Note: the PDK is modified. The flow below ran on ASAP7 with modified .lib files, in which the cells' delays, pin capacitances and power were randomly rescaled. The results are therefore not those of the original ASAP7. The other PDK files (.lef, .gds, wire RC) are unchanged.

**config.mk**
```make
export PLATFORM = asap7
export DESIGN_NAME = lumped_sweep_ctrl_flat
export DESIGN_NICKNAME = d
export VERILOG_FILES = /design/src/rtl/lumped_sweep_ctrl_if.sv /design/src/rtl/lumped_sweep_ctrl.sv /design/src/flat_wrapper.sv
export SDC_FILE = /design/constraint.sdc
export NUM_CORES = 1
export LEC_CHECK = 0
export BC_NLDM_LIB_FILES = /design/modified/asap7sc7p5t_AO_RVT_FF_nldm_211120.lib /design/modified/asap7sc7p5t_INVBUF_RVT_FF_nldm_220122.lib /design/modified/asap7sc7p5t_OA_RVT_FF_nldm_211120.lib /design/modified/asap7sc7p5t_SIMPLE_RVT_FF_nldm_211120.lib /design/modified/asap7sc7p5t_SEQ_RVT_FF_nldm_220123.lib
export BUFFER_PORTS_ARGS = -buffer_cell BUFx2_ASAP7_75t_R
export CORE_UTILIZATION = 58
export CORNER = BC
export CTS_BUF_LIST = BUFx16f_ASAP7_75t_R
export DETAILED_ROUTE_END_ITERATION = 16
export PLACE_DENSITY = 0.86
export SYNTH_ARGS = -nofsm -noshare
export SYNTH_HDL_FRONTEND = slang
export SYNTH_SLANG_ARGS = --single-unit
```
**constraint.sdc**
```tcl
# times in ps, capacitances in fF
create_clock -name clk -period 755 [get_ports clk]
set_input_delay 113.25 -clock clk [delete_from_list [all_inputs] [get_ports clk]]
set_output_delay 113.25 -clock clk [all_outputs]
set_load 0.5 [all_outputs]
```
**src/rtl/lumped_sweep_ctrl_if.sv**
```systemverilog
// Config, handshake and bank-drive bundle for lumped_sweep_ctrl.
// The master side is the register file/measurement block, and the slave side is the sequencer.
interface lumped_sweep_ctrl_if #(
  parameter int unsigned CODE_W  = 6,
  parameter int unsigned DWELL_W = 16
);
  logic [CODE_W-1:0]  cfg_start;
  logic [CODE_W-1:0]  cfg_stop;
  logic [CODE_W-1:0]  cfg_step;
  logic [DWELL_W-1:0] cfg_dwell;
  logic               go;
  logic               abort;
  logic               meas_ack;
  logic [CODE_W-1:0]  bank_code;
  logic               bank_en;
  logic               meas_req;
  logic [CODE_W-1:0]  point_idx;
  logic               busy;
  logic               done;
  logic               err;

  modport master (
    output cfg_start, cfg_stop, cfg_step, cfg_dwell, go, abort, meas_ack,
    input  bank_code, bank_en, meas_req, point_idx, busy, done, err
  );

  modport slave (
    input  cfg_start, cfg_stop, cfg_step, cfg_dwell, go, abort, meas_ack,
    output bank_code, bank_en, meas_req, point_idx, busy, done, err
  );
endinterface

```
**src/rtl/lumped_sweep_ctrl.sv**
```systemverilog
// Lumped-element bank sweep sequencer: apply code, settle, measure handshake, step.
// Optional measurement timeout with sticky err: define LUMPED_SWEEP_TIMEOUT_EN.
module lumped_sweep_ctrl #(
  parameter int unsigned CODE_W  = 6,
  parameter int unsigned DWELL_W = 16,
  parameter int unsigned TO_W    = 12
) (
  input logic                clk,
  input logic                rst,
  lumped_sweep_ctrl_if.slave bus
);

  typedef enum logic [2:0] {
    IDLE, APPLY, SETTLE, MEASURE, NEXT, DONE
  } state_e;

  state_e              state_q, state_d;
  logic [CODE_W-1:0]   cur_q, cur_d;
  logic [CODE_W-1:0]   stop_q, stop_d;
  logic [CODE_W-1:0]   step_q, step_d;
  logic [DWELL_W-1:0]  dwell_q, dwell_d;
  logic [DWELL_W-1:0]  cnt_q, cnt_d;
  logic [CODE_W-1:0]   bank_code_q, bank_code_d;
  logic                bank_en_q, bank_en_d;
  logic                meas_req_q, meas_req_d;
  logic [CODE_W-1:0]   point_idx_q, point_idx_d;
  logic                busy_q, busy_d;
  logic                done_q, done_d;
  logic                err_q, err_d;

  logic [CODE_W-1:0]   step_eff;
  logic [CODE_W:0]     nxt;

`ifdef LUMPED_SWEEP_TIMEOUT_EN
  localparam logic [TO_W-1:0] TO_LAST = {{(TO_W-1){1'b1}}, 1'b0};
  logic [TO_W-1:0] to_cnt_q, to_cnt_d;
`endif

  assign step_eff = (step_q == '0) ? CODE_W'(1) : step_q;
  // One extra bit so a step past 2^CODE_W-1 is seen as overflow, not a wrap
  assign nxt      = {1'b0, cur_q} + {1'b0, step_eff};

  always_comb begin
    state_d     = state_q;
    cur_d       = cur_q;
    stop_d      = stop_q;
    step_d      = step_q;
    dwell_d     = dwell_q;
    cnt_d       = cnt_q;
    bank_code_d = bank_code_q;
    bank_en_d   = bank_en_q;
    meas_req_d  = meas_req_q;
    point_idx_d = point_idx_q;
    busy_d      = busy_q;
    done_d      = 1'b0;
    err_d       = err_q;
`ifdef LUMPED_SWEEP_TIMEOUT_EN
    to_cnt_d    = to_cnt_q;
`endif

    case (state_q)
      IDLE: begin
        if (bus.go && !bus.abort) begin
          cur_d       = bus.cfg_start;
          stop_d      = bus.cfg_stop;
          step_d      = bus.cfg_step;
          dwell_d     = bus.cfg_dwell;
          point_idx_d = '0;
          busy_d      = 1'b1;
          err_d       = 1'b0;
          state_d     = APPLY;
        end
      end
      APPLY: begin
        bank_code_d = cur_q;
        bank_en_d   = 1'b1;
        cnt_d       = (dwell_q == '0) ? DWELL_W'(1) : dwell_q;
        state_d     = SETTLE;
      end
      SETTLE: begin
        if (cnt_q <= DWELL_W'(1)) begin
          meas_req_d = 1'b1;
`ifdef LUMPED_SWEEP_TIMEOUT_EN
          to_cnt_d   = '0;
`endif
          state_d    = MEASURE;
        end else begin
          cnt_d = cnt_q - DWELL_W'(1);
        end
      end
      MEASURE: begin
        if (bus.meas_ack) begin
          meas_req_d = 1'b0;
          state_d    = NEXT;
        end
`ifdef LUMPED_SWEEP_TIMEOUT_EN
        // Ack has priority, so an ack on the saturating cycle still counts as success
        else if (to_cnt_q == TO_LAST) begin
          to_cnt_d   = '1;
          err_d      = 1'b1;
          meas_req_d = 1'b0;
          state_d    = NEXT;
        end else begin
          to_cnt_d = to_cnt_q + TO_W'(1);
        end
`endif
      end
      NEXT: begin
        if ((cur_q >= stop_q) || (nxt > {1'b0, stop_q}) || nxt[CODE_W]) begin
          done_d  = 1'b1;
          state_d = DONE;
        end else begin
          cur_d       = nxt[CODE_W-1:0];
          point_idx_d = point_idx_q + CODE_W'(1);
          state_d     = APPLY;
        end
      end
      DONE: begin
        bank_en_d = 1'b0;
        busy_d    = 1'b0;
        state_d   = IDLE;
      end
      default: begin
        state_d = IDLE;
      end
    endcase

    if (bus.abort && (state_q != IDLE)) begin
      state_d    = IDLE;
      bank_en_d  = 1'b0;
      meas_req_d = 1'b0;
      busy_d     = 1'b0;
      done_d     = 1'b0;
    end
  end

  always_ff @(posedge clk) begin
    if (rst) begin
      state_q     <= IDLE;
      cur_q       <= '0;
      stop_q      <= '0;
      step_q      <= '0;
      dwell_q     <= '0;
      cnt_q       <= '0;
      bank_code_q <= '0;
      bank_en_q   <= 1'b0;
      meas_req_q  <= 1'b0;
      point_idx_q <= '0;
      busy_q      <= 1'b0;
      done_q      <= 1'b0;
      err_q       <= 1'b0;
`ifdef LUMPED_SWEEP_TIMEOUT_EN
      to_cnt_q    <= '0;
`endif
    end else begin
      state_q     <= state_d;
      cur_q       <= cur_d;
      stop_q      <= stop_d;
      step_q      <= step_d;
      dwell_q     <= dwell_d;
      cnt_q       <= cnt_d;
      bank_code_q <= bank_code_d;
      bank_en_q   <= bank_en_d;
      meas_req_q  <= meas_req_d;
      point_idx_q <= point_idx_d;
      busy_q      <= busy_d;
      done_q      <= done_d;
      err_q       <= err_d;
`ifdef LUMPED_SWEEP_TIMEOUT_EN
      to_cnt_q    <= to_cnt_d;
`endif
    end
  end

  assign bus.bank_code = bank_code_q;
  assign bus.bank_en   = bank_en_q;
  assign bus.meas_req  = meas_req_q;
  assign bus.point_idx = point_idx_q;
  assign bus.busy      = busy_q;
  assign bus.done      = done_q;
`ifdef LUMPED_SWEEP_TIMEOUT_EN
  assign bus.err       = err_q;
`else
  assign bus.err       = 1'b0;
`endif

endmodule

```
**src/flat_wrapper.sv**
```systemverilog
// flat-port wrapper written by rule: the top's interface ports become plain ports
module lumped_sweep_ctrl_flat 
#(
  parameter int unsigned CODE_W  = 6,
  parameter int unsigned DWELL_W = 16,
  parameter int unsigned TO_W    = 12
)
  (clk, rst, bus_cfg_start, bus_cfg_stop, bus_cfg_step, bus_cfg_dwell, bus_go, bus_abort, bus_meas_ack, bus_bank_code, bus_bank_en, bus_meas_req, bus_point_idx, bus_busy, bus_done, bus_err);
  lumped_sweep_ctrl_if #(.CODE_W(CODE_W), .DWELL_W(DWELL_W)) bus_i ();
  input logic clk;
  input logic rst;
  input wire logic [$bits(bus_i.cfg_start)-1:0] bus_cfg_start;
  input wire logic [$bits(bus_i.cfg_stop)-1:0] bus_cfg_stop;
  input wire logic [$bits(bus_i.cfg_step)-1:0] bus_cfg_step;
  input wire logic [$bits(bus_i.cfg_dwell)-1:0] bus_cfg_dwell;
  input wire logic [$bits(bus_i.go)-1:0] bus_go;
  input wire logic [$bits(bus_i.abort)-1:0] bus_abort;
  input wire logic [$bits(bus_i.meas_ack)-1:0] bus_meas_ack;
  output wire logic [$bits(bus_i.bank_code)-1:0] bus_bank_code;
  output wire logic [$bits(bus_i.bank_en)-1:0] bus_bank_en;
  output wire logic [$bits(bus_i.meas_req)-1:0] bus_meas_req;
  output wire logic [$bits(bus_i.point_idx)-1:0] bus_point_idx;
  output wire logic [$bits(bus_i.busy)-1:0] bus_busy;
  output wire logic [$bits(bus_i.done)-1:0] bus_done;
  output wire logic [$bits(bus_i.err)-1:0] bus_err;
  assign bus_i.cfg_start = bus_cfg_start;
  assign bus_i.cfg_stop = bus_cfg_stop;
  assign bus_i.cfg_step = bus_cfg_step;
  assign bus_i.cfg_dwell = bus_cfg_dwell;
  assign bus_i.go = bus_go;
  assign bus_i.abort = bus_abort;
  assign bus_i.meas_ack = bus_meas_ack;
  assign bus_bank_code = bus_i.bank_code;
  assign bus_bank_en = bus_i.bank_en;
  assign bus_meas_req = bus_i.meas_req;
  assign bus_point_idx = bus_i.point_idx;
  assign bus_busy = bus_i.busy;
  assign bus_done = bus_i.done;
  assign bus_err = bus_i.err;
  lumped_sweep_ctrl #(.CODE_W(CODE_W), .DWELL_W(DWELL_W), .TO_W(TO_W)) u_core (.clk(clk), .rst(rst), .bus(bus_i));
endmodule
```
**asap7_excerpts/config.mk**
```make
# Some lines of asap7/config.mk
# The design's config.mk overrides what is set with ?=.
export DONT_USE_CELLS          = *x1p*_ASAP7* *xp*_ASAP7*
export DONT_USE_CELLS          += SDF* ICG*
export IO_PLACER_H             ?= M4
export IO_PLACER_V             ?= M5
export PLACE_DENSITY ?= 0.60
export MIN_ROUTING_LAYER       ?= M2
export MIN_CLK_ROUTING_LAYER   ?= M4
export MAX_ROUTING_LAYER       ?= M7
```
**asap7_excerpts/tech.lef**
```lef
# Some lines of asap7/lef/asap7_tech_1x_201209.lef
LAYER M1
  TYPE ROUTING ;
  DIRECTION VERTICAL ;
  PITCH 0.036 ;
  WIDTH 0.018 ;
END M1
LAYER M2
  TYPE ROUTING ;
  DIRECTION HORIZONTAL ;
  WIDTH 0.018 ;
  PITCH 0.045 0.036 ;
END M2
LAYER M3
  TYPE ROUTING ;
  DIRECTION VERTICAL ;
  PITCH 0.036 ;
  WIDTH 0.018 ;
END M3
LAYER M4
  TYPE ROUTING ;
  DIRECTION HORIZONTAL ;
  PITCH 0.048 ;
  WIDTH 0.024 ;
END M4
LAYER M5
  TYPE ROUTING ;
  DIRECTION VERTICAL ;
  PITCH 0.048 ;
  WIDTH 0.024 ;
END M5
LAYER M6
  TYPE ROUTING ;
  DIRECTION HORIZONTAL ;
  PITCH 0.064 ;
  WIDTH 0.032 ;
END M6
LAYER M7
  TYPE ROUTING ;
  DIRECTION VERTICAL ;
  PITCH 0.064 ;
  WIDTH 0.032 ;
  TYPE ROUTING ;
  DIRECTION VERTICAL ;
END M7
# Some lines of asap7/lef/asap7sc7p5t_28_R_1x_220121a.lef
SITE asap7sc7p5t
  CLASS CORE ;
  SIZE 0.054 BY 0.270 ;
END asap7sc7p5t
```
**asap7_excerpts/setRC.tcl**
```tcl
# Some lines of asap7/setRC.tcl
# kohm/um and fF/um, for estimates until the routed wires are extracted.
set_layer_rc -layer M2 -resistance 4.62311E-02 -capacitance 1.84542E-01
set_layer_rc -layer M3 -resistance 3.63251E-02 -capacitance 1.53955E-01
set_layer_rc -layer M4 -resistance 2.03083E-02 -capacitance 1.89434E-01
set_layer_rc -layer M5 -resistance 1.93005E-02 -capacitance 1.71593E-01
set_layer_rc -layer M6 -resistance 1.18619E-02 -capacitance 1.76146E-01
set_layer_rc -layer M7 -resistance 1.25311E-02 -capacitance 1.47030E-01
set_wire_rc -signal -resistance 3.23151E-02 -capacitance 1.73323E-01
set_wire_rc -clock -resistance 5.13971E-02 -capacitance 1.44549E-01
```
**asap7_excerpts/modified/cells.lib**
```liberty
/* modified .lib: these are not the original PDK's values */
/* Excerpt of the modified library that the flow read. Cells: for some kinds of gate, the type with
   the most instances after synthesis (run 1). It also covers part of the worst setup path after
   layout (run 1). Delay tables are given for some arcs of that path, cut to the rows and columns
   near its slews and loads. Of an arc's conditions, only those that set its delay on the path are
   kept. Further tables are examples, with their first few index points only. All files have the
   units and conditions of the first. Other cells, attributes and tables are omitted. */
/* /design/modified/asap7sc7p5t_AO_RVT_FF_nldm_211120.lib (modified) */
library (asap7sc7p5t_AO_RVT_FF_nldm_211120) {
  delay_model : table_lookup;
  capacitive_load_unit (1,ff);
  leakage_power_unit : "1pW";
  time_unit : "1ps";
  voltage_unit : "1V";
  nom_voltage : 0.77;
  lu_table_template (delay_template_7x7_x1) {
    variable_1 : input_net_transition;
    variable_2 : total_output_net_capacitance;
  }
  cell (AO21x1_ASAP7_75t_R) {
    area : 0.08748;
    leakage_power () {
      value : 107.44;
    }
    pin (Y) {
      direction : output;
      function : "(A1 * A2) + (B)";
    }
    pin (A1) {
      direction : input;
      capacitance : 0.644808;
      rise_capacitance : 0.644808;
      fall_capacitance : 0.636061;
    }
    pin (A2) {
      direction : input;
      capacitance : 0.65954;
      rise_capacitance : 0.65954;
      fall_capacitance : 0.659361;
    }
    pin (B) {
      direction : input;
      capacitance : 0.659842;
      rise_capacitance : 0.651891;
      fall_capacitance : 0.659842;
    }
  }
  cell (AO221x1_ASAP7_75t_R) {
    area : 0.1458;
    pin (Y) {
      direction : output;
      function : "(A1 * A2) + (B1 * B2) + (C)";
      timing () {
        related_pin : "C";
        timing_sense : positive_unate;
        timing_type : combinational;
        when : "(A1 * !A2 * B1 * !B2)";
        cell_fall (delay_template_7x7_x1) {
          index_1 ("5, 10");
          index_2 ("0.72, 1.44, 2.88");
          values ( \
            "22.6568, 25.4277, 30.0343", \
            "23.8713, 26.6523, 31.2562" \
          );
        }
      }
    }
    pin (A1) {
      direction : input;
      capacitance : 0.545374;
      rise_capacitance : 0.537555;
      fall_capacitance : 0.545374;
    }
    pin (A2) {
      direction : input;
      capacitance : 0.50982;
      rise_capacitance : 0.506863;
      fall_capacitance : 0.50982;
    }
    pin (B1) {
      direction : input;
      capacitance : 0.593252;
      rise_capacitance : 0.593238;
      fall_capacitance : 0.593252;
    }
    pin (B2) {
      direction : input;
      capacitance : 0.559089;
      rise_capacitance : 0.559089;
      fall_capacitance : 0.553811;
    }
    pin (C) {
      direction : input;
      capacitance : 0.555788;
      rise_capacitance : 0.547756;
      fall_capacitance : 0.555788;
    }
  }
}
/* /design/modified/asap7sc7p5t_INVBUF_RVT_FF_nldm_220122.lib (modified) */
library (asap7sc7p5t_INVBUF_RVT_FF_nldm_211120) {
  lu_table_template (delay_template_7x7_x1) {
    variable_1 : input_net_transition;
    variable_2 : total_output_net_capacitance;
  }
  cell (BUFx2_ASAP7_75t_R) {
    area : 0.0729;
    leakage_power () {
      value : 60.885;
    }
    pin (Y) {
      direction : output;
      function : "A";
      timing () {
        related_pin : "A";
        timing_sense : positive_unate;
        timing_type : combinational;
        cell_rise (delay_template_7x7_x1) {
          index_1 ("5, 10, 20");
          index_2 ("1.44, 2.88, 5.76");
          values ( \
            "24.3827, 28.777, 36.5691", \
            "27.3125, 31.6956, 39.4924", \
            "32.5046, 36.8604, 44.6375" \
          );
        }
      }
    }
    pin (A) {
      direction : input;
      capacitance : 0.761695;
      rise_capacitance : 0.761695;
      fall_capacitance : 0.761252;
    }
  }
  cell (INVx1_ASAP7_75t_R) {
    area : 0.04374;
    leakage_power () {
      value : 35.5517;
    }
    pin (Y) {
      direction : output;
      function : "!A";
      timing () {
        related_pin : "A";
        timing_sense : negative_unate;
        timing_type : combinational;
        cell_rise (delay_template_7x7_x1) {
          index_1 ("5, 10, 20");
          index_2 ("0.72, 1.44, 2.88");
          values ( \
            "7.10432, 9.80565, 15.0953", \
            "9.12604, 12.1059, 17.3717", \
            "11.9871, 15.9453, 22.1825" \
          );
        }
      }
    }
    pin (A) {
      direction : input;
      capacitance : 0.96404;
      rise_capacitance : 0.963986;
      fall_capacitance : 0.96404;
    }
  }
}
/* /design/modified/asap7sc7p5t_OA_RVT_FF_nldm_211120.lib (modified) */
library (asap7sc7p5t_OA_RVT_FF_nldm_211120) {
  lu_table_template (delay_template_7x7_x1) {
    variable_1 : input_net_transition;
    variable_2 : total_output_net_capacitance;
  }
  power_lut_template (power_template_7x7_x1) {
    variable_1 : input_transition_time;
    variable_2 : total_output_net_capacitance;
  }
  cell (OA211x2_ASAP7_75t_R) {
    area : 0.11664;
    leakage_power () {
      value : 147.226;
    }
    pin (Y) {
      direction : output;
      function : "(A1 * B * C) + (A2 * B * C)";
      internal_power () {
        related_pin : "C";
        when : "(!A1 * A2 * B)";
        rise_power (power_template_7x7_x1) {
          index_1 ("5, 10");
          index_2 ("1.44, 2.88, 5.76");
          values ( \
            "0.22494, 0.23082, 0.239871", \
            "0.222854, 0.228535, 0.237664" \
          );
        }
      }
    }
    pin (A1) {
      direction : input;
      capacitance : 0.524931;
      rise_capacitance : 0.52054;
      fall_capacitance : 0.524931;
    }
    pin (A2) {
      direction : input;
      capacitance : 0.553306;
      rise_capacitance : 0.552965;
      fall_capacitance : 0.553306;
    }
    pin (B) {
      direction : input;
      capacitance : 0.423906;
      rise_capacitance : 0.423906;
      fall_capacitance : 0.417382;
    }
    pin (C) {
      direction : input;
      capacitance : 0.433843;
      rise_capacitance : 0.433843;
      fall_capacitance : 0.425968;
    }
  }
  cell (OA21x2_ASAP7_75t_R) {
    area : 0.10206;
    pin (Y) {
      direction : output;
      function : "(A1 * B) + (A2 * B)";
      timing () {
        related_pin : "A2";
        timing_sense : positive_unate;
        timing_type : combinational;
        cell_rise (delay_template_7x7_x1) {
          index_1 ("20, 40");
          index_2 ("1.44, 2.88");
          values ( \
            "24.1485, 27.314", \
            "28.8107, 32.0589" \
          );
        }
      }
    }
    pin (A1) {
      direction : input;
      capacitance : 0.599806;
      rise_capacitance : 0.591816;
      fall_capacitance : 0.599806;
    }
    pin (A2) {
      direction : input;
      capacitance : 0.629035;
      rise_capacitance : 0.629035;
      fall_capacitance : 0.628968;
    }
    pin (B) {
      direction : input;
      capacitance : 0.617231;
      rise_capacitance : 0.617231;
      fall_capacitance : 0.610374;
    }
  }
}
/* /design/modified/asap7sc7p5t_SIMPLE_RVT_FF_nldm_211120.lib (modified) */
library (asap7sc7p5t_SIMPLE_RVT_FF_nldm_250407) {
  lu_table_template (delay_template_7x7) {
    variable_1 : input_net_transition;
    variable_2 : total_output_net_capacitance;
  }
  power_lut_template (power_template_7x7) {
    variable_1 : input_transition_time;
    variable_2 : total_output_net_capacitance;
  }
  cell (AND3x1_ASAP7_75t_R) {
    area : 0.08748;
    cell_leakage_power : 57.3892;
    leakage_power () {
      value : 57.3892;
    }
    pin (Y) {
      direction : output;
      function : "(A * B * C)";
    }
    pin (A) {
      direction : input;
      capacitance : 0.836252;
      rise_capacitance : 0.8351;
      fall_capacitance : 0.836252;
    }
    pin (B) {
      direction : input;
      capacitance : 0.783932;
      rise_capacitance : 0.783932;
      fall_capacitance : 0.769633;
    }
    pin (C) {
      direction : input;
      capacitance : 0.826134;
      rise_capacitance : 0.826134;
      fall_capacitance : 0.810852;
    }
  }
  cell (AND5x1_ASAP7_75t_R) {
    area : 0.11664;
    pin (Y) {
      direction : output;
      function : "(A * B * C * D * E)";
      timing () {
        related_pin : "B";
        timing_sense : positive_unate;
        timing_type : combinational;
        cell_rise (delay_template_7x7) {
          index_1 ("20, 40, 80, 160");
          index_2 ("5.76, 11.52");
          values ( \
            "49.9927, 68.3172", \
            "54.2009, 72.6025", \
            "59.9802, 78.6997", \
            "68.2338, 86.8386" \
          );
        }
      }
    }
    pin (A) {
      direction : input;
      capacitance : 0.7242;
      rise_capacitance : 0.72181;
      fall_capacitance : 0.7242;
    }
    pin (B) {
      direction : input;
      capacitance : 0.66693;
      rise_capacitance : 0.66693;
      fall_capacitance : 0.653962;
    }
    pin (C) {
      direction : input;
      capacitance : 0.665121;
      rise_capacitance : 0.665121;
      fall_capacitance : 0.650998;
    }
    pin (D) {
      direction : input;
      capacitance : 0.664709;
      rise_capacitance : 0.664709;
      fall_capacitance : 0.649811;
    }
    pin (E) {
      direction : input;
      capacitance : 0.717318;
      rise_capacitance : 0.717318;
      fall_capacitance : 0.701308;
    }
  }
  cell (FAx1_ASAP7_75t_R) {
    area : 0.20412;
    cell_leakage_power : 93.0752;
    leakage_power () {
      value : 93.0752;
    }
    pin (CON) {
      direction : output;
      function : "(!A * !B) + (!A * !CI) + (!B * !CI)";
      timing () {
        related_pin : "CI";
        timing_sense : negative_unate;
        timing_type : combinational;
        when : "(A * !B)";
        cell_fall (delay_template_7x7) {
          index_1 ("10, 20, 40");
          index_2 ("2.88, 5.76");
          values ( \
            "43.8192, 67.8531", \
            "49.9794, 74.0936", \
            "62.1555, 86.6596" \
          );
        }
      }
    }
    pin (SN) {
      direction : output;
      function : "(A * B * !CI) + (A * !B * CI) + (!A * B * CI) + (!A * !B * !CI)";
    }
    pin (A) {
      direction : input;
      capacitance : 2.16588;
      rise_capacitance : 2.16588;
      fall_capacitance : 2.16388;
    }
    pin (B) {
      direction : input;
      capacitance : 2.3765;
      rise_capacitance : 2.37303;
      fall_capacitance : 2.3765;
    }
    pin (CI) {
      direction : input;
      capacitance : 1.75037;
      rise_capacitance : 1.74798;
      fall_capacitance : 1.75037;
    }
  }
  cell (NAND2x1_ASAP7_75t_R) {
    area : 0.08748;
    cell_leakage_power : 73.753;
    leakage_power () {
      value : 73.753;
    }
    pin (Y) {
      direction : output;
      function : "(!A) + (!B)";
      internal_power () {
        related_pin : "B";
        rise_power (power_template_7x7) {
          index_1 ("5, 10");
          index_2 ("0.72, 1.44");
          values ( \
            "0.409207, 0.447396", \
            "0.373221, 0.406354" \
          );
        }
      }
    }
    pin (A) {
      direction : input;
      capacitance : 1.15451;
      rise_capacitance : 1.15451;
      fall_capacitance : 1.11848;
    }
    pin (B) {
      direction : input;
      capacitance : 1.15619;
      rise_capacitance : 1.15447;
      fall_capacitance : 1.15619;
    }
  }
  cell (NAND2x2_ASAP7_75t_R) {
    area : 0.1458;
    pin (Y) {
      direction : output;
      function : "(!A) + (!B)";
      timing () {
        related_pin : "B";
        timing_sense : negative_unate;
        timing_type : combinational;
        cell_rise (delay_template_7x7) {
          index_1 ("40, 80");
          index_2 ("5.76, 11.52");
          values ( \
            "31.6687, 44.3042", \
            "42.605, 59.2097" \
          );
        }
      }
    }
    pin (A) {
      direction : input;
      capacitance : 2.24603;
      rise_capacitance : 2.24603;
      fall_capacitance : 2.17872;
    }
    pin (B) {
      direction : input;
      capacitance : 2.37728;
      rise_capacitance : 2.37321;
      fall_capacitance : 2.37728;
    }
  }
  cell (NOR2x1_ASAP7_75t_R) {
    area : 0.08748;
    cell_leakage_power : 48.6253;
    leakage_power () {
      value : 48.6253;
    }
    pin (Y) {
      direction : output;
      function : "(!A * !B)";
      timing () {
        related_pin : "A";
        timing_sense : negative_unate;
        timing_type : combinational;
        cell_rise (delay_template_7x7) {
          index_1 ("5, 10, 20");
          index_2 ("0.72, 1.44, 2.88");
          values ( \
            "11.6009, 14.8308, 21.148", \
            "13.6847, 17.0176, 23.3664", \
            "16.3692, 20.343, 27.3976" \
          );
        }
      }
    }
    pin (A) {
      direction : input;
      capacitance : 1.50343;
      rise_capacitance : 1.4528;
      fall_capacitance : 1.50343;
    }
    pin (B) {
      direction : input;
      capacitance : 1.52378;
      rise_capacitance : 1.52378;
      fall_capacitance : 1.52108;
    }
  }
  cell (OR2x2_ASAP7_75t_R) {
    area : 0.08748;
    cell_leakage_power : 71.5553;
    leakage_power () {
      value : 71.5553;
    }
    pin (Y) {
      direction : output;
      function : "(A) + (B)";
      timing () {
        related_pin : "B";
        timing_sense : positive_unate;
        timing_type : combinational;
        cell_fall (delay_template_7x7) {
          index_1 ("40, 80, 160");
          index_2 ("1.44, 2.88, 5.76");
          values ( \
            "37.273, 40.9874, 47.1385", \
            "46.63, 50.5311, 56.8331", \
            "59.6073, 63.8991, 70.5085" \
          );
        }
      }
    }
    pin (A) {
      direction : input;
      capacitance : 0.631531;
      rise_capacitance : 0.617662;
      fall_capacitance : 0.631531;
    }
    pin (B) {
      direction : input;
      capacitance : 0.629246;
      rise_capacitance : 0.629246;
      fall_capacitance : 0.628618;
    }
  }
  cell (TIELOx1_ASAP7_75t_R) {
    area : 0.04374;
    cell_leakage_power : 1.09006;
    leakage_power () {
      value : 1.09006;
    }
    pin (L) {
      direction : output;
      function : "0";
    }
  }
  cell (XNOR2x2_ASAP7_75t_R) {
    area : 0.16038;
    cell_leakage_power : 179.063;
    leakage_power () {
      value : 179.063;
    }
    pin (Y) {
      direction : output;
      function : "(A * B) + (!A * !B)";
      timing () {
        related_pin : "A";
        timing_sense : non_unate;
        timing_type : combinational;
        cell_rise (delay_template_7x7) {
          index_1 ("5, 10, 20");
          index_2 ("1.44, 2.88");
          values ( \
            "23.0162, 25.533", \
            "24.2987, 26.8215", \
            "26.5433, 29.0629" \
          );
        }
      }
    }
    pin (A) {
      direction : input;
      capacitance : 1.03895;
      rise_capacitance : 1.0328;
      fall_capacitance : 1.03895;
    }
    pin (B) {
      direction : input;
      capacitance : 0.973766;
      rise_capacitance : 0.973766;
      fall_capacitance : 0.881488;
    }
  }
}
/* /design/modified/asap7sc7p5t_SEQ_RVT_FF_nldm_220123.lib (modified) */
library (asap7sc7p5t_SEQ_RVT_FF_nldm_220123) {
  lu_table_template (delay_template_7x7) {
    variable_1 : input_net_transition;
    variable_2 : total_output_net_capacitance;
  }
  power_lut_template (passive_power_template_7x1) {
    variable_1 : input_transition_time;
  }
  cell (DFFHQNx1_ASAP7_75t_R) {
    area : 0.2916;
    leakage_power () {
      value : 194.4;
    }
    pin (QN) {
      direction : output;
      function : "IQN";
      timing () {
        related_pin : "CLK";
        timing_sense : non_unate;
        timing_type : rising_edge;
        cell_rise (delay_template_7x7) {
          index_1 ("10, 20");
          index_2 ("5.76, 11.52, 23.04");
          values ( \
            "59.5944, 77.4824, 111.525", \
            "62.4835, 80.3553, 114.408" \
          );
        }
      }
    }
    pin (CLK) {
      direction : input;
      capacitance : 0.475029;
      rise_capacitance : 0.470879;
      fall_capacitance : 0.475029;
      internal_power () {
        when : "(!D * !QN)";
        fall_power (passive_power_template_7x1) {
          index_1 ("5, 10");
          values ( \
            "0.839429, 0.832653" \
          );
        }
      }
    }
    pin (D) {
      direction : input;
      capacitance : 0.565429;
      rise_capacitance : 0.565429;
      fall_capacitance : 0.563523;
    }
    ff (IQN,IQNN) {
      clocked_on : "CLK";
      next_state : "!D";
    }
  }
}
```
# results with the modified .lib
# Word-level counts from Yosys, hierarchy flattened

Index checks and enable logic that the tools add are counted.
Widths: inputs -> output; s select.

Add/subtract/negate cells: 3
Magnitude comparators: 3
Bitwise logic cells: 1
Multiplexer cells: 22
Reductions and logical operators: 22
Equal/unequal tests: 10

Operators by type and width:

| cell                  | count |
|---|---|
| $mux 16               | 2 |
| $pmux 16 s2           | 1 |
| $mux 6                | 5 |
| $pmux 6 s2            | 2 |
| $le 16x1->1 const B   | 1 |
| $logic_not 16->1      | 1 |
| $sub 16x1->16 const B | 1 |
| $pmux 3 s5            | 1 |
| $mux 3                | 4 |
| $reduce_bool 2->1     | 5 |
| $reduce_and 3->1      | 3 |
| $add 6x6->7           | 1 |
| $gt 7x6->1            | 1 |
| $add 6x1->6 const B   | 1 |
| $eq 3x2->1 const B    | 2 |
| $eq 3x3->1 const B    | 2 |
| $ge 6x6->1            | 1 |
| $logic_not 6->1       | 1 |
| $ne 2x2->1 const B    | 3 |
| $pmux 1 s2            | 3 |
| $reduce_and 2->1      | 3 |
| $mux 1                | 4 |
| $ne 2x1->1 const B    | 2 |
| $eq 3x1->1 const B    | 1 |
| 8 further kinds       | 10 |

Logic and storage cells: 73
Output and inout bits: 17
Flip-flop bits (word level): 69
Bits of input ports: 39

# Depth between registers and ports, before layout

Gate-level depths: netlist (run 1).

Word-level depth: 8
Depth in mapped cells: 14
Mapped depth without buffers: 13

# Worst setup path after synthesis (run 1)

No wires, ideal clock.

Kind: reg2reg
Start: register u_core.step_q[2]
End: register u_core.cur_q[4]
Arrival: 635.6 ps
Path buffers: 1
Library setup time: 12.6 ps
Cell stages (with the launch flop): 14
Required time: 742.4 ps
Setup slack: 106.8 ps
Cell sequence: DFFHQNx1 AND5x1 OA21x2 FAx1 MAJx2 MAJx2 FAx1 OR2x2 AO31x2 AO221x1 OA31x2 BUFx6f AO221x1 OA211x2

Cells in the longest elaborated chain, start to end: 8
Elaborated cells on any way between the ends: 10
Those cells by class: add/sub: 1; order compare: 1; eq/ne: 1; mux: 3; reduce/logical: 4

RTL lines:

| item                          | line                     | text |
|---|---|---|
| start: declaration            | lumped_sweep_ctrl.sv:20  | `logic [CODE_W-1:0] step_q, step_d;` |
| start signal: assignment      | lumped_sweep_ctrl.sv:159 | `step_q <= step_d;` |
| $logic_not 6->1               | lumped_sweep_ctrl.sv:39  | `assign step_eff = (step_q == '0) ? CODE_W'(1) : step_q;` |
| $mux 6 (*)                    | lumped_sweep_ctrl.sv:39  |  |
| $add 6x6->7 (*)               | lumped_sweep_ctrl.sv:41  | `assign nxt = {1'b0, cur_q} + {1'b0, step_eff};` |
| $gt 7x6->1                    | lumped_sweep_ctrl.sv:109 | `if ((cur_q >= stop_q) \|\| (nxt > {1'b0, stop_q}) \|\| nxt[CODE_W]) begin` |
| $logic_or 1x1->1 (2 in a row) | lumped_sweep_ctrl.sv:109 |  |
| $ne 2x2->1 (no line)          | -                        |  |
| $reduce_and 3->1 (no line)    | -                        |  |
| end signal: assignment        | lumped_sweep_ctrl.sv:157 | `cur_q <= cur_d;` |
| end: declaration              | lumped_sweep_ctrl.sv:18  | `logic [CODE_W-1:0] cur_q, cur_d;` |

Every way passes the cells marked *; elsewhere a longest branch is shown, timed or not. The select of a mux whose other input is x is not followed.
A chain may end at the register's enable or synchronous reset.

# Worst setup path in the final report (run 1)

Start: register u_core.step_q[2]
End: register u_core.cur_q[5]

Same word-level chain as after synthesis.

# The excerpt's cells in the synthesized netlist (run 1)

Instances and area:

| cell type        | count | area (µm²) |
|---|---|---|
| DFFHQNx1         | 69    | 20.120 |
| INVx1            | 48    | 2.100 |
| OA211x2          | 46    | 5.365 |
| NAND2x1          | 41    | 3.587 |
| OA21x2           | 29    | 2.960 |
| AO21x1           | 20    | 1.750 |
| AND3x1           | 19    | 1.662 |
| OR2x2            | 16    | 1.400 |
| BUFx2            | 14    | 1.021 |
| NOR2x1           | 10    | 0.875 |
| AO221x1          | 8     | 1.166 |
| XNOR2x2          | 5     | 0.802 |
| AND5x1           | 4     | 0.467 |
| FAx1             | 3     | 0.612 |
| NAND2x2          | 2     | 0.292 |
| TIELOx1          | 1     | 0.044 |
| other types (24) | 95    | 11.241 |
| all cells        | 430   | 55.462 |

# Worst setup path after layout (run 1), arc by arc

Extracted parasitics: loads include the wires, and delays are computed at the effective capacitance, not at the whole load.

Kind: reg2reg
Launch clock arrival: 83.5 ps

Arc by arc:

| cell type | timing arc | transitions  | input wire delay (ps) | slew at the input (ps) | fanout | output load (fF) | arc delay (ps) | output arrival (ps) |
|---|---|---|---|---|---|---|---|---|
| DFFHQNx1  | CLK to QN  | rise to rise | 0.0                   | 16.3                   | 4      | 5.88             | 61.6           | 145.1 |
| AND5x1    | B to Y     | rise to rise | 0.1                   | 48.8                   | 3      | 3.06             | 46.6           | 191.9 |
| OA21x2    | A2 to Y    | rise to rise | 0.3                   | 30.2                   | 1      | 1.79             | 27.3           | 219.4 |
| FAx1      | CI to CON  | rise to fall | 0.1                   | 12.8                   | 2      | 3.10             | 47.3           | 266.9 |
| MAJx2     | C to Y     | fall to fall | 0.2                   | 81.0                   | 1      | 1.38             | 67.0           | 334.1 |
| MAJx2     | C to Y     | fall to fall | 0.2                   | 20.0                   | 1      | 1.83             | 48.8           | 383.1 |
| FAx1      | CI to CON  | fall to rise | 0.1                   | 21.8                   | 4      | 4.49             | 78.4           | 461.6 |
| FAx1      | CON to SN  | rise to fall | 0.0                   | 140.8                  | 4      | 2.68             | 73.5           | 535.0 |
| OR2x2     | B to Y     | fall to fall | 0.1                   | 115.2                  | 1      | 1.27             | 51.8           | 586.9 |
| AO31x2    | A3 to Y    | fall to fall | 0.1                   | 15.7                   | 2      | 1.78             | 19.4           | 606.4 |
| AO221x1   | C to Y     | fall to fall | 0.1                   | 9.6                    | 1      | 0.66             | 23.5           | 630.0 |
| OA31x2    | B1 to Y    | fall to fall | 0.1                   | 9.2                    | 12     | 11.30            | 43.2           | 673.3 |
| NAND2x2   | B to Y     | fall to rise | 2.0                   | 44.7                   | 8      | 7.06             | 35.7           | 710.9 |
| OA211x2   | A2 to Y    | rise to rise | 0.7                   | 75.5                   | 1      | 0.80             | 38.4           | 750.0 |

Arrival: 750.1 ps
Required time: 821.3 ps
Setup slack: 71.2 ps

# results with the modified .lib
==> metrics.md, run 1 <==
| Metric | Value |
|---|---|
| Syn Nets | `472` |
| P per Cell Area | `12,700 nW/um^2` |
| WP data arrival | `750 ps` |
| Critical path depth | `12` |
| Syn avg cell area | `0.129 sq um` |
| CTS Sinks | `69` |
| Setup CP Type | `reg -> reg` |
| Total clock buffers created by CTS | `9` |
| GPL Wtd Cong | `0.548` |
| Die area | `139 sq um` |
| CP Max Fanout | `12` |
| RSZ-0062 raised after global routing | `false` |
| Max-cap violations | `0` |
| Total wire length | `~1000 um` |
| Max Slew Vio Count | `0` |
| Tcrit/Tclk final | `0.906` |
| Core ar. | `91.9 sq um` |
| Chip width | `11.8 um` |
| Drt drc | `0` |
| Multi-input logic area | `30.7 sq um` |
| RR Endpoint | `u_core.cur_q[5]` |
| Status | `finished clean` |
| CP startpoint | `u_core.step_q[2]` |
| Routed vias/inst | `7.50` |
| Worst-path cell chain | `AND5x1 -> OA21x2 -> FAx1 -> MAJx2 -> MAJx2 -> FAx1 -> OR2x2 -> AO31x2 -> AO221x1 -> OA31x2 -> NAND2x2 -> OA211x2` |
| Final total negative setup slack | `0 ps` |
| Startpoint types | `flop` |
| Fin area | `62.6 sq um` |
| Fin nets | `513` |
| # rows | `35` |
| First-pass GRT wire length | `1700 um` |
| Pin count of the biggest net entering global routing | `43` |
| Clk pin slew, worst setup/hold paths | `around 16 ps` |
| Cell family with most CP delay | `adder cells` |
| Register area | `20.1 sq um` |
| Tot Pwr | `795 uW` |
| Synth-to-Final Area Change | `12.8%` |
| Crit path buffers/inverters | `0` |
| #FFs+latches synth | `69` |
| IO Port Bufs | `54` |
| CTS max path bufs | `2` |
| Critical Path RT | `821 ps` |
| Clock root buffer | `BUFx16f` |
| Post-CTS Resized | `0` |
| Crit-path slowest cell | `FAx1` |
| Top Ports | `56` |
| Grt ovf | `0` |
| CP peak stage delay | `152 ps` |
| Post-DP Area | `just under 60 sq um` |
| H-Tree Level Count | `3` |
| Height of the die | `roughly 12 um` |
| CTS Hold Bufs | `0` |
| R2R setup slack | `71 ps` |
| DP HPWL | `between 700 and 800 um` |
| Syn Std Cell Area | `55.5 sq um` |
| Post-route setup slack | `between 70 and 80 ps` |
| Cell variety after synth | `40` |
| Final Setup Violations | `0` |
| Total GRT Usage | `0.0944` |
| Hold WC Path Type | `reg -> reg` |
| Post-CTS setup buffer count | `0` |
| CP Capture Type | `flop` |
| Worst slew margin | `0.442` |
| CTS tree | `built` |
| FILL cells | `approximately 460` |
| Sequential area share after synthesis | `0.363` |
| Starting Density | `0.604` |
| Ant. Diodes | `0` |
| Leak | `0.0441 uW` |
| YS warnings | `1` |
| Syn Inst Count | `430` |
| ANT nets after route | `0` |
| R2r worst-path depth | `12` |
| Share of post-route cells with drive strength above 1 | `0.421` |
| F_max | `1.46 GHz` |
| Initial DRC Count | `95` |
| Max VDD drop | `4.08 mV` |
| Vias | `4,086` |
| Vias in the first global route | `around 3,800` |
| Worst-Margin Slew | `179 ps` |
| Tmin final | `between 600 and 700 ps` |
| Capture point of the worst path | `u_core.cur_q[5]` |
| First-pass detailed-route iteration total | `4` |
| Clk Latency, worst-skew pair | `84 ps` |
| Fin. Hold Viols | `0` |
| Routed length per instance | `1.91 um` |
| WHS | `50.9 ps` |
| Setup Skew | `10.2 ps` |
| RR Startpoint | `u_core.step_q[2]` |
| Place WS | `83.8 ps` |
## cells in the final DEF (no fill, tap or decap), drive strengths merged
master,synthesis,final
AND2,13,13
AND3,19,19
AND4,8,8
AND5,4,4
AO21,20,20
AO22,6,6
AO221,9,9
AO31,2,2
AO32,2,2
AOI21,10,10
AOI211,3,3
AOI22,1,1
AOI221,3,3
BUF,26,65
DFFHQN,69,69
FA,3,3
INV,51,57
MAJ,2,2
NAND2,43,43
NOR2,10,10
OA21,29,29
OA211,46,46
OA22,4,4
OA222,3,3
OA31,1,1
OAI21,4,4
OAI22,2,2
OR2,16,16
OR3,15,15
TIELO,1,1
XNOR2,5,5
## power by group
part / internal (uW) / switching (uW)
Sequential: 220 / 37.1
Clock: 136 / 66.0
Combinational: 175 / 160
Total: 532 / 263
## worst min-delay path by stage
stage | from | end | slack [ps] | cells after the start
global placement | u_core.bus.point_idx[5] | u_core.bus.point_idx[5] | 49 | 1
detailed placement | u_core.bus.point_idx[5] | u_core.bus.point_idx[5] | 50 | 1
floorplan | u_core.bus.point_idx[5] | u_core.bus.point_idx[5] | 47 | 1
CTS | u_core.bus.point_idx[5] | u_core.bus.point_idx[5] | 51 | 1
global route | u_core.bus.point_idx[5] | u_core.bus.point_idx[5] | 53 | 1
finish | u_core.bus.point_idx[5] | u_core.bus.point_idx[5] | 51 | 1
## worst reg2reg max path, delay by kind of cell, from the launching register on
kind	cells	stage delay [ps]
compound gates	5	153
fa+ha+maj	4	316
flops	1	62
simple gates	3	136
## layer usage
| layer | share of wire | global-route usage | wire length [um] | vias up |
|---|---|---|---|---|
| M6 | 0 | 0 | 0 | 0 |
| M7 | 0 | 0 | 0 | - |
| M2 | 0.40 | 0.227 | 421 | 2179 |
| M1 | - | - | - | 1600 |
| M4 | 0.11 | 0.0301 | 116 | 34 |
| M3 | 0.45 | 0.176 | 470 | 273 |
| M5 | 0.032 | 0.0293 | 33 | 0 |
## cell usage after synthesis (all sizes together)
cell	count	share of area
INV	51	0.041
OAI22	2	0.0053
AND3	19	0.030
OAI21	4	0.0084
NAND2	43	0.070
TIELO	1	0.00079
OR3	15	0.025
AO32	2	0.0042
OA211	46	0.097
OR2	16	0.025
OA21	29	0.053
XNOR2	5	0.014
BUF	26	0.041
FA	3	0.011
OA222	3	0.0095
AO22	6	0.014
AOI22	1	0.0026
OA22	4	0.011
AO21	20	0.032
AOI221	3	0.011
AO31	2	0.0084
NOR2	10	0.016
AND2	13	0.021
OA31	1	0.0039
AND5	4	0.0084
AOI211	3	0.0095
AOI21	10	0.021
AO221	9	0.024
AND4	8	0.015
MAJ	2	0.0047
DFFHQN	69	0.36
## kinds of logic (layout without fill, tap and decap cells)
family	count (synthesis)	count (layout)	synth area share
compound gates	145	145	0.314
xor+xnor	5	5	0.0145
fa+ha+maj	5	5	0.0158
buf+inv	77	122	0.0823
flops	69	69	0.363
other cells	1	1	0.000789
simple gates	128	128	0.210
## per-stage QoR
| stage | instances | util |
|---|---|---|
| final | 545 | 0.681 |
| after global routing | 545 | 0.681 |
| after CTS | 545 | 0.681 |
| after detailed placement | 530 | 0.646 |
| after global placement | 530 | 0.646 |
| after floorplan | 430 | - |
## state kept, by name, summed over array words and instances, names as in the netlist
signal and flops:
u_core.bus.bank_en 1, u_core.stop_q 6, u_core.bus.done 1, u_core.bus.point_idx 6
u_core.bus.meas_req 1, u_core.bus.bank_code 6, u_core.dwell_q 16, u_core.bus.busy 1
u_core.state_q 3, u_core.cur_q 6, u_core.cnt_q 16, u_core.step_q 6
## area by class of cell
| type | count | area share |
|---|---|---|
| Tie cell | 1 | 0.000699 |
| Clock buffer | 9 | 0.0461 |
| Inverter | 51 | 0.0366 |
| Timing Repair Buffer | 56 | 0.0657 |
| Sequential cell | 69 | 0.322 |
| Multi-Input combinational cell | 283 | 0.491 |
| Tap cell | 70 | 0.0326 |
| Clock inverter | 6 | 0.00536 |
No activity file was read; power rests on OpenSTA's default activity.
==> run 2: changes to the inputs <==
Settings changed: ABC_AREA set to 1, ABC_CLOCK_PERIOD_IN_PS set to 755, CORE_UTILIZATION 58 to 30, PLACE_DENSITY 0.86 to 0.54.
# results with the modified .lib
==> metrics.md, run 2 <==
| Metric | Value |
|---|---|
| R2R setup slack | `174 ps (+103 ps)` |
| Hold WC Path Type | `reg -> reg` |
| F_max | `1.72 GHz (+18%)` |
| Crit-path slowest cell | `FAx1` |
| Sequential share of power | `0.308 (-0.016)` |
| Tmin final | `581 ps (-103 ps)` |
| Syn avg cell area | `0.127 sq um (-1.2%)` |
| RR Endpoint | `u_core.bus.point_idx[2]` |
| CP Capture Type | `flop` |
| RR Startpoint | `u_core.step_q[2]` |
| Setup Skew | `8.56 ps (-1.62 ps)` |
| Core ar. | `184 sq um (+100%)` |
| Post-CTS Resized | `0 (unchanged)` |
| Post-synth top flop | `DFFHQNx1` |
| Net Sw Frac | `0.358 (+0.0274)` |
| CP Max Fanout | `12 (unchanged)` |
| Fin. Hold Viols | `0 (unchanged)` |
| Tcrit/Tclk final | `0.770 (-0.136)` |
| Async S/R FF share, synth | `0 (unchanged)` |
| CTS Hold Bufs | `0 (unchanged)` |
| Power share of the combinational group | `0.475 (+0.053)` |
| Chip width | `15.7 um (+34%)` |
| Max VDD drop | `2.56 mV (-37%)` |
| R2r worst-path depth | `12 (unchanged)` |
| Ant. Diodes | `0 (unchanged)` |
| Fin nets | `529 (+3.1%)` |
| Max Slew Vio Count | `0 (unchanged)` |
| Clock share of power | `0.217 (-0.038)` |
| CTS max path bufs | `2 (unchanged)` |
| Hold EP | `u_core.cnt_q[5]` |
| Regs by FF count | `u_core.cnt_q: 16 flops, u_core.dwell_q: 16 flops` |
| WHS | `43.6 ps (-7.35 ps)` |
| Drt drc | `0 (unchanged)` |
| Internal Power | `592 uW (+11%)` |
| Die area | `247 sq um (+78%)` |
| Top-area cell type share of the netlist area | `0.356 (-0.00701)` |
| Worst-Margin Slew | `234 ps (+55.8 ps)` |
| Worst slew margin | `0.268 (-0.174)` |
| CTS tree | `built` |
| Final Setup Violations | `0 (unchanged)` |
| Height of the die | `15.7 um (+34%)` |
| Sequential area share after synthesis | `0.356 (-0.00701)` |
| Final total negative setup slack | `0 ps (unchanged)` |
| Leak | `0.0464 uW (+5.3%)` |
| Total wire length | `1200 um (+16%)` |
| Setup CP Type | `reg -> reg` |
| Vias | `3,948 (-3.4%)` |
| Cell family with most CP delay | `adder cells` |
| Pin count of the biggest net entering global routing | `50 (+16%)` |
| Post-synth top cells | `69 x DFFHQNx1, 51 x INVx1, 49 x OA21x2, 39 x NAND2x1, 37 x AOI21x1` |
| IO Port Bufs | `54 (unchanged)` |
| Vias in the first global route | `3,861 (+2.3%)` |
| Critical Path RT | `826 ps (+4 ps)` |
| #FFs+latches synth | `69 (unchanged)` |
| Commonest non-fill, non-tap cell in the layout | `DFFHQNx1` |
| DRT M2 WL | `527 um (+25%)` |
| Most numerous cell in the Yosys netlist | `DFFHQNx1` |
| Startpoint types | `flop` |
| Cell variety after synth | `37 (-7.5%)` |
| M3 wire length | `549 um (+17%)` |
| First-pass detailed-route iteration total | `4 (unchanged)` |
| H-Tree Level Count | `3 (unchanged)` |
| Post-CTS setup buffer count | `0 (unchanged)` |
| Status | `finished clean` |
| Net Switching | `330 uW (+26%)` |
| Hold Path Depth | `1 (unchanged)` |
| Starting Density | `0.307 (-0.297)` |
| CP peak stage delay | `154 ps (+2 ps)` |
| First-pass GRT wire length | `1920 um (+13%)` |
| Cell taking the most area after synthesis | `DFFHQNx1` |
| Synth-to-Final Area Change | `14.0%` |
| Commonest non-fill, non-tap cells in the layout | `69 x DFFHQNx1, 55 x INVx1, 54 x BUFx2` |
| Final cell count without fillers | `591 (+8.4%)` |
| Max-cap violations | `0 (unchanged)` |
| Clk pin slew, worst setup/hold paths | `16 ps (about the same)` |
| Syn Std Cell Area | `56.6 sq um (+2.0%)` |
| GPL Wtd Cong | `0.525 (-4.3%)` |
| ANT nets after route | `0 (unchanged)` |
| Top Ports | `56 (unchanged)` |
| Total GRT Usage | `0.0615 (-0.0328)` |
| Syn Inst Count | `444 (+3.3%)` |
| Clock root buffer | `BUFx16f` |
| WL M4 | `76 um (-34%)` |
| Syn Nets | `486 (+3.0%)` |
| Share of post-route cells with drive strength above 1 | `0.358 (-0.0626)` |
| Clk Latency, worst-skew pair | `82 ps (about the same)` |
| Initial DRC Count | `89 (-6.3%)` |
| CTS Sinks | `69 (unchanged)` |
| WP data arrival | `652 ps (-98 ps)` |
| # rows | `50 (+43%)` |
| P per Cell Area | `14,300 nW/um^2 (+13%)` |
| CP most frequent cell | `AOI21x1` |
| DP Cell Count | `576 (+8.7%)` |
| Grt ovf | `0 (unchanged)` |
| Routed vias/inst | `6.68 (-11%)` |
| Crit path buffers/inverters | `1 (+1)` |
| RSZ-0062 raised after global routing | `false` |
| Synth area leaders | `DFFHQNx1 36%, OA21x2 8.8%, AOI21x1 7.6%` |
| DP HPWL | `868 um (+14%)` |
| Routed length per instance | `2.04 um (+6.6%)` |
| Beginning of the worst hold path | `u_core.cnt_q[5]` |
| YS warnings | `1 (unchanged)` |
| Total clock buffers created by CTS | `9 (unchanged)` |
| Worst-path cell chain | `AND2x2 -> AOI21x1 -> NOR2x1 -> FAx1 -> FAx1 -> INVx1 -> AOI22x1 -> AOI21x1 -> OAI21x1 -> AOI211x1 -> NAND2x1 -> AOI21x1` |
-- run 2: changes by cell type in the layout (fill, tap and decap cells not counted), sizes merged, moves of 9 or more --
cell and change:
OR2 -12, OR3 -15, OA211 -25, OA21 +20
XOR2 +10, AOI21 +27, OAI21 +13, AO21 +9
-- run 2: how the worst max path moves through the flow --
| stage | startpoint | endpoint | slack [ps] | cells after the start |
|---|---|---|---|---|
| after global routing | u_core.step_q[2] | u_core.bus.point_idx[2] | 146 | 12 |
| after floorplan | u_core.step_q[2] | u_core.bus.point_idx[4] | 211 | 14 |
| after global placement | u_core.step_q[2] | u_core.bus.point_idx[2] | 183 | 12 |
| after CTS | u_core.step_q[2] | u_core.bus.point_idx[2] | 168 | 12 |
| final | u_core.step_q[2] | u_core.bus.point_idx[2] | 174 | 12 |
| after detailed placement | u_core.step_q[2] | u_core.bus.point_idx[2] | 173 | 12 |
-- run 2: power by group through the flow --
stage                     combinational [uW]  clock [uW]  sequential, uW
final                                    438         200             284
after global routing                     457         208             287
after CTS                                440         202             285
after detailed placement                 438           0             291
after global placement                   437           0             291
after floorplan                          408           0             285
-- run 2: kinds of logic (layout without fill, tap and decap cells) --
| family | count (synthesis) | after routing | synth area share |
|---|---|---|---|
| AOI/OAI and AO/OA | 173 | 173 | 0.341 |
| and+or+nand+nor | 109 | 109 | 0.174 |
| buffers and inverters | 77 | 124 | 0.0840 |
| DFF | 69 | 69 | 0.356 |
| xor gates and xnor gates | 12 | 12 | 0.0340 |
| adders and majority gates | 3 | 3 | 0.0108 |
| other | 1 | 1 | 0.000773 |
-- run 2: routing by layer --
| metal | share of wire | up-vias | GRT usage |
|---|---|---|---|
| M1 | - | 1597 | - |
| M7 | 0 | - | 0 |
| M6 | 0 | 0 | 0 |
| M2 | 0.44 | 2148 | 0.143 |
| M3 | 0.46 | 159 | 0.115 |
| M4 | 0.063 | 44 | 0.0152 |
| M5 | 0.042 | 0 | 0.0282 |
-- run 2: cell type report --
class                           instances  area, sq um
Timing Repair Buffer                   55         4.02
Fill cell                             895          120
Clock buffer                            9         2.89
Clock inverter                          6        0.277
Sequential cell                        69         20.1
Tie cell                                1       0.0437
Inverter                               54         2.60
Tap cell                              100         2.92
Multi-Input combinational cell        297         31.6
-- run 2: per-stage QoR --
step	cell area (sq um)	setup WS [ps]	power (uW)	utilization
after global placement	61.3	183	727	0.333
after detailed placement	61.3	173	729	0.333
after global routing	64.5	146	953	0.350
after floorplan	56.6	211	693	-
final	64.5	174	922	0.350
after CTS	64.5	168	927	0.350
==> run 3: changes to the inputs <==
Settings changed: ABC_CLOCK_PERIOD_IN_PS 755 to 532, PLACE_DENSITY 0.54 to 0.55.
Clock period 755 ps to 532 ps, I/O delays scaled along.
# results with the modified .lib
==> metrics.md, run 3 (synthesized netlist as in run 2, its figures left out) <==
| Metric | Value |
|---|---|
| # rows | `50 (unchanged)` |
| Clk pin slew, worst setup/hold paths | `16 ps (about the same)` |
| First-pass detailed-route iteration total | `3 (-1)` |
| Startpoint types | `flop` |
| R2r worst-path depth | `14 (+2)` |
| Chip width | `15.7 um (unchanged)` |
| Final cell count without fillers | `603 (+2.0%)` |
| Core ar. | `184 sq um (unchanged)` |
| GPL Wtd Cong | `0.505 (-3.7%)` |
| CP Capture Type | `flop` |
| Pin count of the biggest net entering global routing | `50 (unchanged)` |
| Final core utilization | `0.357 (+0.00719)` |
| Total clock buffers created by CTS | `9 (unchanged)` |
| Leak | `0.0476 uW (+2.7%)` |
| Synth-to-Final Area Change | `16.4%` |
| Clk Latency, worst-skew pair | `81 ps (about the same)` |
| Max-cap violations | `0 (unchanged)` |
| Commonest non-fill, non-tap cells in the layout | `69 x DFFHQNx1, 54 x INVx1, 54 x BUFx2` |
| IO Port Bufs | `54 (unchanged)` |
| Drt drc | `0 (unchanged)` |
| WHS | `25.4 ps (-18.1 ps)` |
| Tmin final | `509 ps (-72.2 ps)` |
| Crit-path slowest cell | `FAx1` |
| DP Cell Count | `586 (+1.7%)` |
| Clock root buffer | `BUFx16f` |
| Fin nets | `540 (+2.1%)` |
| Tot Pwr | `1340 uW (+45%)` |
| Cell family with most CP delay | `adder cells` |
| Critical Path RT | `596 ps (-230 ps)` |
| Max Slew Vio Count | `0 (unchanged)` |
| DP HPWL | `858 um (-1.2%)` |
| ANT nets after route | `0 (unchanged)` |
| Ant. Diodes | `0 (unchanged)` |
| CP Max Fanout | `12 (unchanged)` |
| CTS Sinks | `69 (unchanged)` |
| Setup Skew | `6.15 ps (-2.42 ps)` |
| Hold WC Path Type | `in -> reg` |
| Critical path depth | `14 (+2)` |
| Die area | `247 sq um (unchanged)` |
| Fin. Hold Viols | `0 (unchanged)` |
| Starting Density | `0.307 (unchanged)` |
| Max VDD drop | `3.46 mV (+35%)` |
| Worst-path cell chain | `AND3x1 -> AOI21x1 -> NOR2x1 -> FAx1 -> FAx1 -> BUFx3 -> INVx1 -> AOI22x1 -> AOI21x1 -> OAI21x1 -> AOI211x1 -> BUFx6f -> OAI21x1 -> AOI21x1` |
| CTS max path bufs | `2 (unchanged)` |
| Height of the die | `15.7 um (unchanged)` |
| CP startpoint | `u_core.step_q[5]` |
| Total wire length | `1190 um (-0.75%)` |
| Top Ports | `56 (unchanged)` |
| Final total negative setup slack | `0 ps (unchanged)` |
| Status | `finished clean` |
| First-pass GRT wire length | `1890 um (-1.4%)` |
| Grt ovf | `0 (unchanged)` |
| Crit path buffers/inverters | `3 (+2)` |
| Regs by FF count | `u_core.cnt_q: 16 flops, u_core.dwell_q: 16 flops` |
| RR Endpoint | `u_core.cur_q[1]` |
| H-Tree Level Count | `3 (unchanged)` |
| Vias | `4,097 (+3.8%)` |
| Tcrit/Tclk final | `0.956 (+0.187)` |
| Worst slew margin | `0.258 (-0.00966)` |
| Routed vias/inst | `6.79 (+1.7%)` |
| CP most frequent cell | `AOI21x1` |
| Total GRT Usage | `0.0609 (-0.000616)` |
| Post-CTS setup buffer count | `0 (unchanged)` |
| Capture point of the worst path | `u_core.cur_q[1]` |
| Setup CP Type | `reg -> reg` |
| Commonest non-fill, non-tap cell in the layout | `DFFHQNx1` |
| Routed length per instance | `1.98 um (-2.7%)` |
| Vias in the first global route | `3,741 (-3.1%)` |
| Initial DRC Count | `66 (-26%)` |
| CTS tree | `built` |
| R2R setup slack | `23 ps (-151 ps)` |
| RSZ-0062 raised after global routing | `false` |
| Worst-Margin Slew | `237 ps (+3.09 ps)` |
| RR Startpoint | `u_core.step_q[5]` |
| Final Setup Violations | `0 (unchanged)` |
| F_max | `1.97 GHz (+14%)` |
| P per Cell Area | `20,300 nW/um^2 (+42%)` |
| Share of post-route cells with drive strength above 1 | `0.382 (+0.0233)` |
| WP data arrival | `572 ps (-79 ps)` |
| Beginning of the worst hold path | `bus_cfg_step[0]` |
| CP peak stage delay | `101 ps (-53 ps)` |
## run 3: power by group
part	internal, uW	leakage, uW	switching (uW)
registers	341	0.0145	59.7
logic	321	0.0308	326
clock network	194	0.00225	95.2
## run 3: worst min-delay path by stage
stage | to | slack, ps | cells after the start
3_3_place_gp | u_core.cnt_q[5] | 43 | 1
2_1_floorplan | u_core.cnt_q[5] | 42 | 1
6_report | u_core.step_q[0] | 25 | 2
4_1_cts | u_core.step_q[0] | 20 | 2
3_5_place_dp | u_core.cnt_q[5] | 43 | 1
5_1_grt | u_core.step_q[0] | 21 | 2
## run 3: worst reg2reg max path, stage by stage, from the launching register on
cell and delay, ps:
DFFHQNx1 46, AND3x1 21, AOI21x1 15, NOR2x1 22, FAx1 78, FAx1 101, BUFx3 56, INVx1 16
AOI22x1 12, AOI21x1 13, OAI21x1 14, AOI211x1 18, BUFx6f 49, OAI21x1 18, AOI21x1 13
## run 3: metrics by stage
stage	area [sq um]	setup WS [ps]
detailed placement	62.4	15.6
finish	65.8	23.1
global placement	62.4	21.2
CTS	65.7	7.33
floorplan	56.8	1.26
global route	65.8	1.89
## run 3: final cells by class
cell class              count  area (sq um)
clock buffers               9          2.89
clock inverters             7         0.365
fillers                   883           119
inverters                  54          2.60
multi-input cells         298          31.9
flip-flops and latches     69          20.1
well taps                 100          2.92
tie cells                   1        0.0437
repair buffers             65          4.96
## run 3: repair_timing
item	in CTS	in global routing
hold buffers	0	0
setup endpoints to repair	0	12
gates resized for setup	0	1
hold endpoints to repair	0	0
## run 3: layer usage
metal | global-route usage | wire [um]
M7 | 0 | 0
M6 | 0 | 0
M5 | 0.0254 | 50
M4 | 0.0206 | 83
M3 | 0.107 | 531
M2 | 0.146 | 528
